**config.mk**
```make
export PLATFORM = ihp-sg13g2
export DESIGN_NAME = mc_control
export DESIGN_NICKNAME = d
export VERILOG_FILES = /design/src/rtl/mc_pkg.sv /design/src/rtl/mc_control_alu_decoder.sv /design/src/rtl/mc_control.sv
export SDC_FILE = /design/constraint.sdc
export NUM_CORES = 1
export LEC_CHECK = 0
export ABC_CLOCK_PERIOD_IN_PS = 900
export BUFFER_PORTS_ARGS = -buffer_cell sg13g2_buf_1
export CORE_AREA = 20 20 83 86
export DETAILED_ROUTE_END_ITERATION = 10
export DIE_AREA = 0 0 103 106
export SETUP_SLACK_MARGIN = 0.02
export SLEW_MARGIN = 10
export SYNTH_ARGS = -nofsm -noshare
export SYNTH_HDL_FRONTEND = slang
export SYNTH_SLANG_ARGS = --single-unit
```
**constraint.sdc**
```tcl
create_clock -name clk -period 0.9 [get_ports clk]
set_input_delay 0.09 -clock clk [delete_from_list [all_inputs] [get_ports clk]]
set_output_delay 0.09 -clock clk [all_outputs]
set_load 0.02 [all_outputs]
```
**src/rtl/mc_pkg.sv**
```systemverilog
// mc_pkg: shared states, opcode/funct constants, ALU codes and select encodings for the multicycle controller
package mc_pkg;
  typedef enum logic [3:0] {
    FETCH, DECODE, MEMADR, MEMRD, MEMWB, MEMWR,
    RTYPE_EX, RTYPE_WB, BEQ_EX, ADDI_EX, ADDI_WB, JUMP
  } state_t;
  localparam logic [5:0] OP_R    = 6'b000000;
  localparam logic [5:0] OP_LW   = 6'b100011;
  localparam logic [5:0] OP_SW   = 6'b101011;
  localparam logic [5:0] OP_BEQ  = 6'b000100;
  localparam logic [5:0] OP_ADDI = 6'b001000;
  localparam logic [5:0] OP_J    = 6'b000010;
  localparam logic [5:0] FN_ADD  = 6'b100000;
  localparam logic [5:0] FN_SUB  = 6'b100010;
  localparam logic [5:0] FN_AND  = 6'b100100;
  localparam logic [5:0] FN_OR   = 6'b100101;
  localparam logic [5:0] FN_SLT  = 6'b101010;
  localparam logic [5:0] FN_SLL  = 6'b000000;
  localparam logic [3:0] ALU_ADD = 4'b0010;
  localparam logic [3:0] ALU_SUB = 4'b0110;
  localparam logic [3:0] ALU_AND = 4'b0000;
  localparam logic [3:0] ALU_OR  = 4'b0001;
  localparam logic [3:0] ALU_SLT = 4'b0111;
  localparam logic [3:0] ALU_SLL = 4'b1111;
  localparam logic [1:0] SRCB_REG  = 2'b00;
  localparam logic [1:0] SRCB_FOUR = 2'b01;
  localparam logic [1:0] SRCB_IMM  = 2'b10;
  localparam logic [1:0] SRCB_BR   = 2'b11;
  localparam logic [1:0] PC_ALU = 2'b00;
  localparam logic [1:0] PC_BR  = 2'b01;
  localparam logic [1:0] PC_JMP = 2'b10;
  localparam logic [1:0] ALUOP_ADD = 2'b00;
  localparam logic [1:0] ALUOP_SUB = 2'b01;
  localparam logic [1:0] ALUOP_FN  = 2'b10;
  // Opcode dispatch out of DECODE; unknown opcodes fall back to FETCH
  function automatic state_t dispatch(input logic [5:0] op);
    case (op)
      OP_LW, OP_SW: return MEMADR;
      OP_R:         return RTYPE_EX;
      OP_BEQ:       return BEQ_EX;
      OP_ADDI:      return ADDI_EX;
      OP_J:         return JUMP;
      default:      return FETCH;
    endcase
  endfunction
endpackage

```
**src/rtl/mc_control_alu_decoder.sv**
```systemverilog
// alu_decoder: maps alu_op and funct to the ALU operation code, shift-amount select and illegal-funct flag
module alu_decoder
  import mc_pkg::*;
(
  input  logic [1:0] alu_op,
  input  logic [5:0] funct,
  output logic [3:0] alu_con,
  output logic       shamt_sel,
  output logic       funct_illegal
);
  // funct only matters for R-type; unlisted functs fall back to ADD and flag illegal
  always_comb begin
    alu_con = alu_op == ALUOP_SUB ? ALU_SUB : ALU_ADD;
    shamt_sel = 1'b0;
    funct_illegal = 1'b0;
    if (alu_op == ALUOP_FN)
      case (funct)
        FN_ADD:  alu_con = ALU_ADD;
        FN_SUB:  alu_con = ALU_SUB;
        FN_AND:  alu_con = ALU_AND;
        FN_OR:   alu_con = ALU_OR;
        FN_SLT:  alu_con = ALU_SLT;
        FN_SLL:  begin alu_con = ALU_SLL; shamt_sel = 1'b1; end
        default: funct_illegal = 1'b1;
      endcase
  end
endmodule

```
**src/rtl/mc_control.sv**
```systemverilog
// mc_control: multicycle MIPS-subset controller, Moore FSM driving datapath enables and selects
module mc_control
  import mc_pkg::*;
(
  input  logic       clk,
  input  logic       reset,
  input  logic [5:0] opcode,
  input  logic [5:0] funct,
  input  logic       zero,
  input  logic       mem_ready,
  output logic       pc_en,
  output logic       iord,
  output logic       mem_read,
  output logic       mem_write,
  output logic       ir_write,
  output logic       reg_dst,
  output logic       mem_to_reg,
  output logic       reg_write,
  output logic       alu_src_a,
  output logic       shamt_sel,
  output logic [1:0] alu_src_b,
  output logic [1:0] pc_src,
  output logic [3:0] alu_con,
  output logic       instr_done,
  output logic       illegal
);
  state_t state_q, state_d, st;
  logic [1:0] alu_op;
  logic funct_illegal;
  // While reset is high the outputs look like a stalled FETCH, whatever the register holds
  assign st = reset ? FETCH : state_q;
  assign alu_op = st == RTYPE_EX ? ALUOP_FN : st == BEQ_EX ? ALUOP_SUB : ALUOP_ADD;
  alu_decoder u_alu_decoder (
    .alu_op(alu_op),
    .funct(funct),
    .alu_con(alu_con),
    .shamt_sel(shamt_sel),
    .funct_illegal(funct_illegal)
  );
  // Next-state logic; reset overrides everything, abandoning any pending memory access
  always_comb begin
    state_d = state_q;
    case (state_q)
      FETCH:    state_d = mem_ready ? DECODE : FETCH;
      DECODE:   state_d = dispatch(opcode);
      MEMADR:   state_d = opcode == OP_LW ? MEMRD : MEMWR;
      MEMRD:    state_d = mem_ready ? MEMWB : MEMRD;
      MEMWR:    state_d = mem_ready ? FETCH : MEMWR;
      RTYPE_EX: state_d = funct_illegal ? FETCH : RTYPE_WB;
      ADDI_EX:  state_d = ADDI_WB;
      default:  state_d = FETCH;
    endcase
    if (reset) state_d = FETCH;
  end
  // State register
  always_ff @(posedge clk) state_q <= state_d;
  // Output decode from the state; memory handshakes and the branch flag qualify the strobes
  always_comb begin
    pc_en = 1'b0;
    iord = 1'b0;
    mem_read = 1'b0;
    mem_write = 1'b0;
    ir_write = 1'b0;
    reg_dst = 1'b0;
    mem_to_reg = 1'b0;
    reg_write = 1'b0;
    alu_src_a = 1'b0;
    alu_src_b = SRCB_REG;
    pc_src = PC_ALU;
    instr_done = 1'b0;
    illegal = 1'b0;
    case (st)
      FETCH:    begin mem_read = 1'b1; alu_src_b = SRCB_FOUR; ir_write = mem_ready & ~reset; pc_en = mem_ready & ~reset; end
      DECODE:   begin alu_src_b = SRCB_BR; illegal = dispatch(opcode) == FETCH; end
      MEMADR,
      ADDI_EX:  begin alu_src_a = 1'b1; alu_src_b = SRCB_IMM; end
      MEMRD:    begin iord = 1'b1; mem_read = 1'b1; end
      MEMWR:    begin iord = 1'b1; mem_write = 1'b1; instr_done = mem_ready; end
      MEMWB:    begin reg_write = 1'b1; mem_to_reg = 1'b1; instr_done = 1'b1; end
      ADDI_WB:  begin reg_write = 1'b1; instr_done = 1'b1; end
      RTYPE_EX: begin alu_src_a = 1'b1; illegal = funct_illegal; end
      RTYPE_WB: begin reg_write = 1'b1; reg_dst = 1'b1; instr_done = 1'b1; end
      BEQ_EX:   begin alu_src_a = 1'b1; pc_src = PC_BR; pc_en = zero; instr_done = 1'b1; end
      JUMP:     begin pc_src = PC_JMP; pc_en = 1'b1; instr_done = 1'b1; end
      default:  ;
    endcase
  end
endmodule

```
==> Word-level counts from Yosys, hierarchy flattened <==
Index checks and enable logic that the tools add are counted.
{ "classes": {"eq_ne": 29, "mux": 31, "n_bitwise": 2, "n_reduce_logical": 13} }
{ "ops": {"columns": ["operator", "n"], "rows": [
  ["$eq A6 B6 Y1 const B", 7],
  ["$pmux W4 S7", 1],
  ["$eq A4 B3 Y1 const B", 6],
  ["$pmux W4 S6", 1],
  ["$eq A4 B4 Y1 const B", 5],
  ["$pmux W4 S5", 1],
  ["$eq A4 B2 Y1 const B", 4],
  ["$mux W3", 5],
  ["$mux W1", 14],
  ["$logic_not A4 Y1", 3],
  ["$logic_not A6 Y1", 2],
  ["$mux W4", 3],
  ["$eq A4 B1 Y1 const B", 2],
  ["$reduce_or A2 Y1", 4],
  ["$eq A6 B2 Y1 const B", 1],
  ["$eq A6 B3 Y1 const B", 1],
  ["$eq A6 B4 Y1 const B", 1],
  ["$pmux W2 S3", 1],
  ["$reduce_or A6 Y1", 1],
  ["$reduce_or A5 Y1", 1],
  ["$pmux W1 S2", 2],
  ["$pmux W2 S2", 1],
  ["$reduce_or A4 Y1", 1],
  ["$pmux W1 S3", 1],
  ["6 further kinds", 6]
]} }
{ "totals": {"reg_bits": 4, "out_inout_bits": 20, "wordCells": 76} }

==> Longest topological paths before layout <==
Gate-level depths: netlist of run 1.
{ "logic_depth": {"ltp_word": 8, "ltp_mapped": 6, "depth_no_buf": 5} }

==> Cells and area by module <==
Synthesis of run 1 repeated with hierarchy kept, for this count alone.
{ "hier_totals": {"hier_cells": 127, "hier_area_um2": 1364.4} }
{ "by_module_without_submodules": {"columns": ["mod", "n_inst", "cells_each", "area_each_um2", "seq_area_each_um2"], "rows": [
  ["mc_control", 1, 103, 1121.2, 196.0],
  ["alu_decoder", 1, 24, 243.1, 0.0]
]} }

==> Least setup slack after synthesis of run 1 <==
Ideal clock, no wire load.
{ "synth_path": {"kind": "register to output", "start": "register state_q[0]", "end": "output port alu_con[3]", "arrival_time_ns": 1.143, "t_required_ns": 0.810, "slack_ns": -0.333, "stages_incl_launch_ff": 6, "n_path_buf": 1, "cell_sequence": "dfrbpq_1 nand2b_2 or3_1 nand2b_1 nor4_1 buf_1"} }
{ "synth_between": {"elab_chain_cells": 6, "word_cells_on_any_way": 7, "cone_classes": "3 x eq/ne; 4 x mux"} }
{ "synth_lines": {"columns": ["item", "line_no", "source"], "rows": [
  ["from (decl)", "mc_control.sv:27", "state_t state_q, state_d, st;"],
  ["from (signal assigned)", "mc_control.sv:56", "always_ff @(posedge clk) state_q <= state_d;"],
  ["$mux W4 *", "mc_control.sv:31", "assign st = reset ? FETCH : state_q;"],
  ["$eq A4 B4 Y1", "mc_control.sv:32", "assign alu_op = st == RTYPE_EX ? ALUOP_FN : st == BEQ_EX ? ALUOP_SUB : ALUOP_ADD;"],
  ["$mux W1", "mc_control.sv:32", null],
  ["$mux W2 *", "mc_control.sv:32", null],
  ["$eq A2 B2 Y1 *", "mc_control_alu_decoder.sv:16", "if (alu_op == ALUOP_FN)"],
  ["$mux W4 *", "mc_control_alu_decoder.sv:16", null],
  ["to (decl)", "mc_control.sv:23", "output logic [3:0] alu_con,"]
]} }
Mark *: on every way between the ends. The rest lies on a longest branch, timed or not.

==> Final worst setup path of run 1 <==
{ "layout_path": {"start": "register state_q[0]", "end": "output port alu_con[1]"} }
The elaborated chain is that of the path after synthesis.

==> results of run 1 <==
==> cell usage in the layout (no fill, tap or decap), types with 4 or more instances in the layout <==
| cell type | netlist | final |
|---|---|---|
| buf_1 | 3 | 54 |
| buf_2 | 3 | 28 |
| nand2_1 | 17 | 14 |
| nor2_1 | 16 | 12 |
| buf_8 | 0 | 12 |
| o21ai_1 | 11 | 11 |
| nand2b_1 | 9 | 9 |
| nand3_1 | 9 | 9 |
| nor3_2 | 1 | 8 |
| a21oi_1 | 12 | 7 |
| a21oi_2 | 0 | 5 |
| nor2_2 | 0 | 4 |
| and2_1 | 4 | 4 |
| dfrbpq_2 | 0 | 4 |
| tiehi | 1 | 4 |
==> worst paths after layout <==
path / to / slack [ns] / depth (start not counted)
worst max-delay path: alu_con[1] / -0.21 / 6
worst min-delay path: state_q[3]$_SDFF_PP0_ / 0.29 / 5
worst max register to register: state_q[0]$_SDFF_PP0_ / -0.15 / 8
worst min register to register: state_q[3]$_SDFF_PP0_ / 0.48 / 3
==> per-layer routing <==
| metal | share of wire | vias up | GRT usage | wire length, µm |
|---|---|---|---|---|
| Metal1 | - | 625 | - | - |
| Metal2 | 0.58 | 560 | 0.1692 | 2890 |
| Metal3 | 0.37 | 50 | 0.07209 | 1811 |
| Metal4 | 0.051 | 0 | 0 | 255 |
| Metal5 | 0 | - | 0 | 0 |
==> metrics by stage <==
step	cell area, µm²	std cells
3_5_place_dp	1891	200
6_report	2380	219
5_1_grt	2380	219
3_3_place_gp	1891	200
2_1_floorplan	1364	130
4_1_cts	2197	213
==> synthesized netlist by cell type, types with 2 or more instances <==
cell type  count  area [µm²]
nand2_1       17       123.4
nor2_1        16       116.1
a21oi_1       12       108.9
o21ai_1       11       99.79
nand2b_1       9       81.65
nand3_1        9       81.65
nor3_1         9       81.65
inv_1          5       27.22
and2_1         4       36.29
dfrbpq_1       4       196.0
a21o_1         3       38.10
a22oi_1        3       32.55
buf_1          3       21.77
buf_2          3       27.22
nor4_1         3       32.66
and3_1         2       25.40
nand2b_2       2       29.03
or3_1          2       25.40
==> worst max-delay path, cell delays in order (launching register included) <==
cell and delay [ns]:
dfrbpq_2 0.19, nand2b_2 0.12, or3_1 0.16, nand2b_1 0.12, buf_2 0.10, nand2b_1 0.09
buf_2 0.10
==> cell families (layout without fill, tap and decap cells) <==
logic type / after synthesis / after routing / synth area share
xor gates and xnor gates: 2 / 2 / 0.02222
buffers and inverters: 12 / 101 / 0.06389
and+or+nand+nor: 78 / 78 / 0.5334
DFF: 4 / 4 / 0.1500
other: 1 / 4 / 0.005556
AOI/OAI and AO/OA: 30 / 30 / 0.2249
==> report_power, final <==
| part | switching [µW] | internal [µW] | total [µW] |
|---|---|---|---|
| clock | 51.4 | 77.6 | 129 |
| sequential | 2.00 | 246 | 248 |
| combinational | 106 | 89.4 | 196 |
==> layout make-up <==
cell class              instances  area [µm²]  area share
clock buffers                   4       34.47     0.01448
repair buffers                 91       909.0      0.3819
inverters                       6       48.99     0.02058
tie cells                       4       29.03     0.01220
flip-flops and latches          4       203.2     0.08537
multi-input cells             110        1156      0.4855
==> timing repair <==
action / in CTS / in global routing
hold buffers: 0 / 0
endpoints found under the setup margin: 24 / 24
pin swaps: 12 / 11
setup buffers: 9 / 8
gates resized for setup: 47 / 23
==> results.json, run 1 <==
{
  "ys_seq_elements": 4,
  "io_buffers": 35,
  "ys_warn_count": 1,
  "drv_fanout": 0,
  "grt_pass1_vias": 1133,
  "fillCellCount": 226,
  "numCtsBuffers": 3,
  "rr_startpoint": "state_q[0]$_SDFF_PP0_",
  "first_pass_iters": 4,
  "synthCells": 127,
  "io_pins": 36,
  "end_kind": "primary output",
  "cts_tree": "done",
  "grt_first_pass_wirelength_um": 6948,
  "routed_wl_um": 4956,
  "irDropWorstVdd_uv": 3524,
  "die_area_um2": 10920,
  "fp-row-count": 16,
  "diodes": 0,
  "htreeDepth": 1,
  "clock_sinks": 4,
  "rsz0062_at_grt": "yes",
  "track_usage": 0.05655,
  "fmax_mhz": 903.9,
  "synth_area_um2": 1306,
  "largest_reg_flops": 4,
  "hp-start": "opcode[2]",
  "grt-ovfl-total": 0,
  "syn-mean-instance-area_um2": 10.29,
  "fin_crit_sh": 1.229,
  "finalSetupTns_ns": -2.630,
  "initial_core_util": 0.3462,
  "clk_latency_ns": 0.14,
  "layout-drive-gt1-share": 0.3333,
  "reg_top3": "state_q (4)",
  "cts-root-buf": "buf_2",
  "crit_arrival_ns": 1.02,
  "cts.reportedPaths.clkPinSlew_ns": 0.03,
  "grt_start_max_net_pins": 9,
  "critical_path_class": "reg2out",
  "pre_cts_ws_ns": -0.06287,
  "violations": "setup timing",
  "layout.nets": 236,
  "fin_crit_ns": 1.106,
  "p_leak_uw": 0.1011,
  "viasPerCell": 5.639,
  "antenna_left": 0,
  "finalHoldViolCount": 0,
  "drc_errors": 0,
  "total_power_uw": 573.0,
  "regMostFlops": "state_q",
  "synth.distinct_cells": 28,
  "max_cap_violations": 0,
  "hpwl_um": 3548,
  "die_width_um": 103,
  "setup_viol": 23,
  "cp.required_ns": 0.81,
  "utilization": 0.6308,
  "routedWlPerCell_um": 22.63,
  "syn2layout_area_growth_pct": 82.22,
  "hold_ws_ns": 0.2937,
  "synth_seq_area_share": 0.1500,
  "start_kind": "register",
  "num_vias": 1235,
  "crit_path_max_fanout": 4,
  "synth_flop_cell": "dfrbpq_1",
  "setup_ws_ns": -0.2064,
  "max_slew_margin": 0.9097,
  "drt_iter0_markers": 107,
  "fp.dieH_um": 106,
  "cts_buffer_depth": 2,
  "p_per_area_nw_per_um2": 240.7,
  "hold_path_class": "in2reg",
  "antenna_found_initial": 0,
  "status": "finished, violations left",
  "gp_congestion": 0.5294,
  "slew_violations": 0,
  "worstMarginPinSlew_ns": 0.2265,
  "skew_ns": 0.001238,
  "placeableCoreArea_um2": 3774,
  "nWellTaps": 0,
  "startpoint": "state_q[0]$_SDFF_PP0_"
}
No activity file was read; power rests on OpenSTA's default activity.
==> inputs of run 2 (changes only) <==
--- a/config.mk
+++ b/config.mk
@@ -7,9 +7,12 @@
 export LEC_CHECK = 0
 export ABC_CLOCK_PERIOD_IN_PS = 900
 export BUFFER_PORTS_ARGS = -buffer_cell sg13g2_buf_1
-export CORE_AREA = 20 20 83 86
+export CELL_PAD_IN_SITES_DETAIL_PLACEMENT = 1
+export CELL_PAD_IN_SITES_GLOBAL_PLACEMENT = 2
+export CORE_MARGIN = 20
+export CORE_UTILIZATION = 23
 export DETAILED_ROUTE_END_ITERATION = 10
-export DIE_AREA = 0 0 103 106
+export PLACE_DENSITY_LB_ADDON = 0.1
 export SETUP_SLACK_MARGIN = 0.02
 export SLEW_MARGIN = 10
 export SYNTH_ARGS = -nofsm -noshare
==> run 2 against run 1 <==
The run still ends with setup timing unresolved. Clock skew grew 0.00086 ns. Die area is 22% higher. First-iteration DRC count down 30%. Critical path type unchanged. Cell count grew 3.7%. Combinational power grew 11%. Clock-buffer cell count is the same. Critical path depth unchanged. Setup slack gained 0.030 ns. Via count down 3.1%. Clock power is 43% higher. Routed wire length increased by 6.0%.
==> results.json, run 2 (synthesis gave the netlist of run 1 again) <==
{
  "rrSetupSlack_ns": -0.12,
  "grt_start_max_net_pins": 8,
  "irDropWorstVdd_uv": 4294,
  "pre_cts_ws_ns": -0.05420,
  "antenna_found_initial": 0,
  "mostFrequentLayoutCell": "buf_1",
  "layout-drive-gt1-share": 0.3524,
  "cts-root-buf": "buf_4",
  "cp.required_ns": 0.81,
  "hold_path_depth": 5,
  "grt-ovfl-total": 0,
  "fp-row-count": 19,
  "violations": "setup timing",
  "layout.nets": 244,
  "track_usage": 0.05114,
  "critical_path_class": "reg2out",
  "worstMarginPinSlew_ns": 0.2422,
  "start_kind": "register",
  "first_pass_iters": 4,
  "hold_path_class": "in2reg",
  "hp-start": "opcode[2]",
  "finish.cell_count_without_fillers": 227,
  "skew_ns": 0.002099,
  "io_pins": 36,
  "wl_metal3_um": 1896,
  "worstPathCellList": "nand2b_2, or3_1, nand2b_2, buf_1, nand2b_1, buf_2",
  "cts_buffer_depth": 2,
  "max_stage_delay_ns": 0.19,
  "routed_wl_um": 5253,
  "fin_crit_sh": 1.196,
  "setup_ws_ns": -0.1766,
  "p_per_area_nw_per_um2": 259.6,
  "placed_cells": 208,
  "fp.dieH_um": 115.4,
  "hpwl_um": 4014,
  "cts_tree": "done",
  "worst_hold_path.endpoint": "state_q[3]$_SDFF_PP0_",
  "wl_metal2_um": 3262,
  "r2r_cells": 7,
  "fmax_mhz": 928.9,
  "setup_viol": 23,
  "end_kind": "primary output",
  "largest_reg_flops": 4,
  "grt_pass1_vias": 1238,
  "slew_violations": 0,
  "initial_core_util": 0.2429,
  "p_leak_uw": 0.1727,
  "clock_sinks": 4,
  "rr_startpoint": "state_q[0]$_SDFF_PP0_",
  "drv_fanout": 0,
  "cts.reportedPaths.clkPinSlew_ns": 0.03,
  "gp_congestion": 0.5184,
  "max_cap_violations": 0,
  "io_buffers": 35,
  "diodes": 0,
  "crit_path_frequent_cell": "nand2b_2",
  "drt_iter0_markers": 75,
  "cp_slowest_cell": "dfrbpq_2",
  "finalHoldViolCount": 0,
  "crit_arrival_ns": 0.99,
  "hold_ws_ns": 0.2956,
  "reg_top3": "state_q (4)",
  "finalSetupTns_ns": -2.399,
  "htreeDepth": 1,
  "viasPerCell": 5.273,
  "path_buf_inv": 2,
  "placeableCoreArea_um2": 5378,
  "final_cell_mix": "58 x buf_1, 27 x buf_2, 15 x buf_8",
  "r2r-end": "state_q[3]$_SDFF_PP0_",
  "fin_crit_ns": 1.077,
  "clk_latency_ns": 0.15,
  "regMostFlops": "state_q",
  "numCtsBuffers": 3,
  "drc_errors": 0,
  "max_slew_margin": 0.9034,
  "status": "finished, violations left",
  "dr_wl_metal4_um": 94,
  "die_area_um2": 13310,
  "utilization": 0.4659,
  "antenna_left": 0,
  "rsz0062_at_grt": "yes",
  "syn2layout_area_growth_pct": 91.81,
  "nWellTaps": 0,
  "critPathTopFamily": "simple AND/OR/NAND/NOR gates",
  "die_width_um": 115.4,
  "routedWlPerCell_um": 23.14,
  "grt_first_pass_wirelength_um": 7912,
  "crit_path_max_fanout": 3,
  "num_vias": 1197
}
==> run 2: cell types whose count changed in the layout (fill, tap and decap cells not counted) <==
cell	change
inv_4	+1
buf_8	+3
buf_1	+4
buf_2	-1
nand2_2	+2
nand2_1	-2
buf_4	+2
inv_8	-1
nand2b_1	-1
nand2b_2	+1
==> run 2: worst max-delay path by stage <==
stage,start,end,slack [ns],cells after the start
2_1_floorplan,state_q[0]$_SDFF_PP0_,alu_con[3],-0.17,5
4_1_cts,state_q[2]$_SDFF_PP0_,alu_con[1],-0.17,6
6_report,state_q[0]$_SDFF_PP0_,alu_con[1],-0.18,6
5_1_grt,state_q[2]$_SDFF_PP0_,alu_con[1],-0.24,6
3_5_place_dp,state_q[2]$_SDFF_PP0_,shamt_sel,-0.05,5
3_3_place_gp,state_q[0]$_SDFF_PP0_,alu_con[3],-0.04,5
==> run 2: metrics by stage <==
stage / area [µm²] / power, µW
finish: 2506 / 650.6
floorplan: 1364 / 325.8
global route: 2506 / 679.7
detailed placement: 1967 / 407.8
global placement: 1967 / 401.7
CTS: 2469 / 636.8
==> run 2: worst min-delay path, cell delays in order <==
cell and delay, ns:
buf_1 0.06, nor2_1 0.07, nand4_1 0.06, buf_1 0.07, a21oi_1 0.05
==> run 2: power by group <==
part / switching (µW) / internal, µW
sequential: 1.81 / 247
combinational: 113 / 106
clock: 50.3 / 133
==> run 2: final cells by class <==
| class | count | area [µm²] |
|---|---|---|
| Clock buffer | 4 | 50.80 |
| Fill cell | 423 | 2872 |
| Inverter | 6 | 41.73 |
| Multi-Input combinational cell | 110 | 1168 |
| Sequential cell | 4 | 203.2 |
| Tie cell | 4 | 29.03 |
| Timing Repair Buffer | 99 | 1012 |
==> run 2: metal layers <==
| layer | share of wire | global-route usage |
|---|---|---|
| Metal2 | 0.62 | 0.1472 |
| Metal3 | 0.36 | 0.06798 |
| Metal4 | 0.018 | 0 |
| Metal5 | 0 | 0 |
==> run 2: what timing repair did <==
action,CTS,global route
endpoints found under the hold margin,0,0
setup buffers,17,5
endpoints found under the setup margin,24,24
gates resized for setup,67,9
pin swaps,18,16
hold buffers,0,0
==> inputs of run 3 (changes only) <==
--- a/config.mk
+++ b/config.mk
@@ -5,12 +5,13 @@
 export SDC_FILE = /design/constraint.sdc
 export NUM_CORES = 1
 export LEC_CHECK = 0
+export ABC_AREA = 1
 export ABC_CLOCK_PERIOD_IN_PS = 900
 export BUFFER_PORTS_ARGS = -buffer_cell sg13g2_buf_1
 export CELL_PAD_IN_SITES_DETAIL_PLACEMENT = 1
 export CELL_PAD_IN_SITES_GLOBAL_PLACEMENT = 2
 export CORE_MARGIN = 20
-export CORE_UTILIZATION = 23
+export CORE_UTILIZATION = 22
 export DETAILED_ROUTE_END_ITERATION = 10
 export PLACE_DENSITY_LB_ADDON = 0.1
 export SETUP_SLACK_MARGIN = 0.02
==> run 3 against run 2 <==
The run still ends with setup timing unresolved. Flip-flop and latch count did not move. Die area fell by 2.5%. Clock skew rose by 0.0019 ns. Cell area fell by 12%. Register-to-register slack got worse by 0.06 ns. Clock power barely moved. Largest power group unchanged.
==> results.json, run 3 <==
{
  "routedWlPerCell_um": 20.87,
  "cp.required_ns": 0.81,
  "drv_fanout": 0,
  "critical_path_class": "reg2out",
  "regMostFlops": "state_q",
  "synth.distinct_cells": 22,
  "placeableCoreArea_um2": 4997,
  "gp_congestion": 0.4763,
  "start_kind": "register",
  "io_buffers": 35,
  "syn2layout_area_growth_pct": 83.99,
  "clock_sinks": 4,
  "wl_metal3_um": 1896,
  "clkPwrFrac": 0.313,
  "mostFrequentLayoutCell": "buf_1",
  "synth_area_um2": 1201,
  "track_usage": 0.04677,
  "rsz0062_at_grt": "yes",
  "drc_errors": 0,
  "end_kind": "primary output",
  "grt_first_pass_wirelength_um": 6818,
  "antenna_found_initial": 0,
  "antenna_left": 0,
  "setup_ws_ns": -0.2110,
  "skew_ns": 0.003979,
  "status": "finished, violations left",
  "hold_path_class": "in2reg",
  "fp-row-count": 18,
  "max_slew_margin": 0.9015,
  "hold_ws_ns": 0.3286,
  "cts-root-buf": "buf_4",
  "synth_seq_area_share": 0.1631,
  "grt_pass1_vias": 1115,
  "finalSetupTns_ns": -3.273,
  "numCtsBuffers": 3,
  "ys_seq_elements": 4,
  "utilization": 0.4423,
  "dr_wl_metal4_um": 36,
  "slew_violations": 0,
  "setup_viol": 24,
  "synth_flop_cell": "dfrbpq_1",
  "p_per_area_nw_per_um2": 264.1,
  "p_leak_uw": 0.1616,
  "nWellTaps": 0,
  "yosysTopAreaCellShare": 0.1631,
  "grt-ovfl-total": 0,
  "routed_wl_um": 4612,
  "syn-mean-instance-area_um2": 9.533,
  "max_cap_violations": 0,
  "synth_area_leaders": "dfrbpq_1 16%, nand2_1 16%, nor2_1 15%, nand3_1 11%, inv_1 5.9%",
  "layout.nets": 238,
  "irDropWorstVdd_uv": 5232,
  "fp.dieH_um": 113.9,
  "yosysTopAreaCell": "dfrbpq_1",
  "fin_crit_sh": 1.234,
  "io_pins": 36,
  "wl_metal2_um": 2679,
  "fin_crit_ns": 1.111,
  "fillCellCount": 429,
  "die_area_um2": 12970,
  "largest_reg_flops": 4,
  "synth_common_cells": "26 x nand2_1, 24 x nor2_1, 14 x nand3_1",
  "yosys.cell_count.top_type": "nand2_1",
  "layout-drive-gt1-share": 0.3575,
  "internal-power_uw": 448.1,
  "fmax_mhz": 900.1,
  "pre_cts_ws_ns": -0.09377,
  "viasPerCell": 4.991,
  "hold_buffers": 0,
  "cts_buffer_depth": 2,
  "htreeDepth": 1,
  "cts_tree": "done",
  "hpwl_um": 3662,
  "die_width_um": 113.9,
  "p_sw_frac": 0.2319,
  "drt_iter0_markers": 32,
  "clk_latency_ns": 0.15,
  "final_cell_mix": "54 x buf_1, 27 x buf_2, 20 x nand2_1",
  "crit_path_max_fanout": 4,
  "grt_start_max_net_pins": 6,
  "finalHoldViolCount": 0,
  "reg_top3": "state_q (4)",
  "ys_warn_count": 1,
  "worstMarginPinSlew_ns": 0.2470,
  "violations": "setup timing",
  "power_switching_uw": 135.4,
  "num_vias": 1103,
  "crit_arrival_ns": 1.02,
  "pwr-share-comb": 0.261,
  "first_pass_iters": 4,
  "initial_core_util": 0.2404,
  "pwr-share-seq": 0.426,
  "synthCells": 126,
  "cts.reportedPaths.clkPinSlew_ns": 0.03,
  "diodes": 0
}
==> run 3: cell count changes after synthesis, moves of 4 or more <==
cell / before / now
o21ai_1: 11 / 6
inv_1: 5 / 13
nor3_1: 9 / 4
nor2b_1: 1 / 5
nand2_1: 17 / 26
nand2b_1: 9 / 4
nand3_1: 9 / 14
a21oi_1: 12 / 7
nor2_1: 16 / 24
==> run 3: through the flow <==
step / power (µW) / cells / instance area, µm²
global placement: 367.7 / 196 / 1745
finish: 583.6 / 221 / 2210
CTS: 568.7 / 213 / 2021
global route: 612.6 / 221 / 2210
detailed placement: 372.3 / 196 / 1745
floorplan: 308.7 / 129 / 1236
==> run 3: routing by layer <==
metal	share of wire	vias up	GRT usage
Metal1	-	593	-
Metal2	0.58	502	0.1281
Metal3	0.41	8	0.06670
Metal4	0.0078	0	0
Metal5	0	-	0
==> run 3: cell type report <==
class                   count  area (µm²)  share of cell area
clock buffers               4       50.80             0.02299
inverters                  16       119.8             0.05419
multi-input cells         104       965.3              0.4368
flip-flops and latches      4       203.2             0.09195
tie cells                   4       29.03             0.01314
repair buffers             89       841.9              0.3810
==> run 3: timing repair <==
item | CTS | global route
setup buffers | 15 | 15
resized for setup | 44 | 23
setup endpoints to repair | 24 | 24
pin swaps | 8 | 21
==> run 3: path summary, 6_finish.rpt <==
path	to	slack (ns)	startpoint	cells past startpoint
worst max register to register	state_q[2]$_SDFF_PP0_	-0.18	state_q[2]$_SDFF_PP0_	9
worst min-delay path	state_q[1]$_SDFF_PP0_	0.33	opcode[3]	6
worst max-delay path	alu_con[0]	-0.21	state_q[0]$_SDFF_PP0_	8
worst min register to register	state_q[1]$_SDFF_PP0_	0.50	state_q[3]$_SDFF_PP0_	3
==> run 3: cells by family (layout without fill, tap and decap cells) <==
kind of cell	count (synthesis)	in the layout	share of synthesized area
and+or+nand+nor	91	91	0.6375
DFF	4	4	0.1631
AOI/OAI and AO/OA	13	13	0.09819
buffers and inverters	17	109	0.09517
other	1	4	0.006042
==> run 3: critical path: stages (launching register included) <==
cell and delay [ns]:
dfrbpq_2 0.18, inv_2 0.03, buf_1 0.07, nand2_2 0.08
nor2_2 0.10, buf_2 0.11, and2_2 0.11, nand3b_1 0.07
buf_2 0.11
==> run 3: power groups by stage <==
stage / clock network (µW) / logic, µW / registers [µW]
4_1_cts: 185 / 135 / 249
3_5_place_dp: 0 / 123 / 249
3_3_place_gp: 0 / 119 / 249
2_1_floorplan: 0 / 58.2 / 251
6_report: 183 / 152 / 249
5_1_grt: 195 / 169 / 249
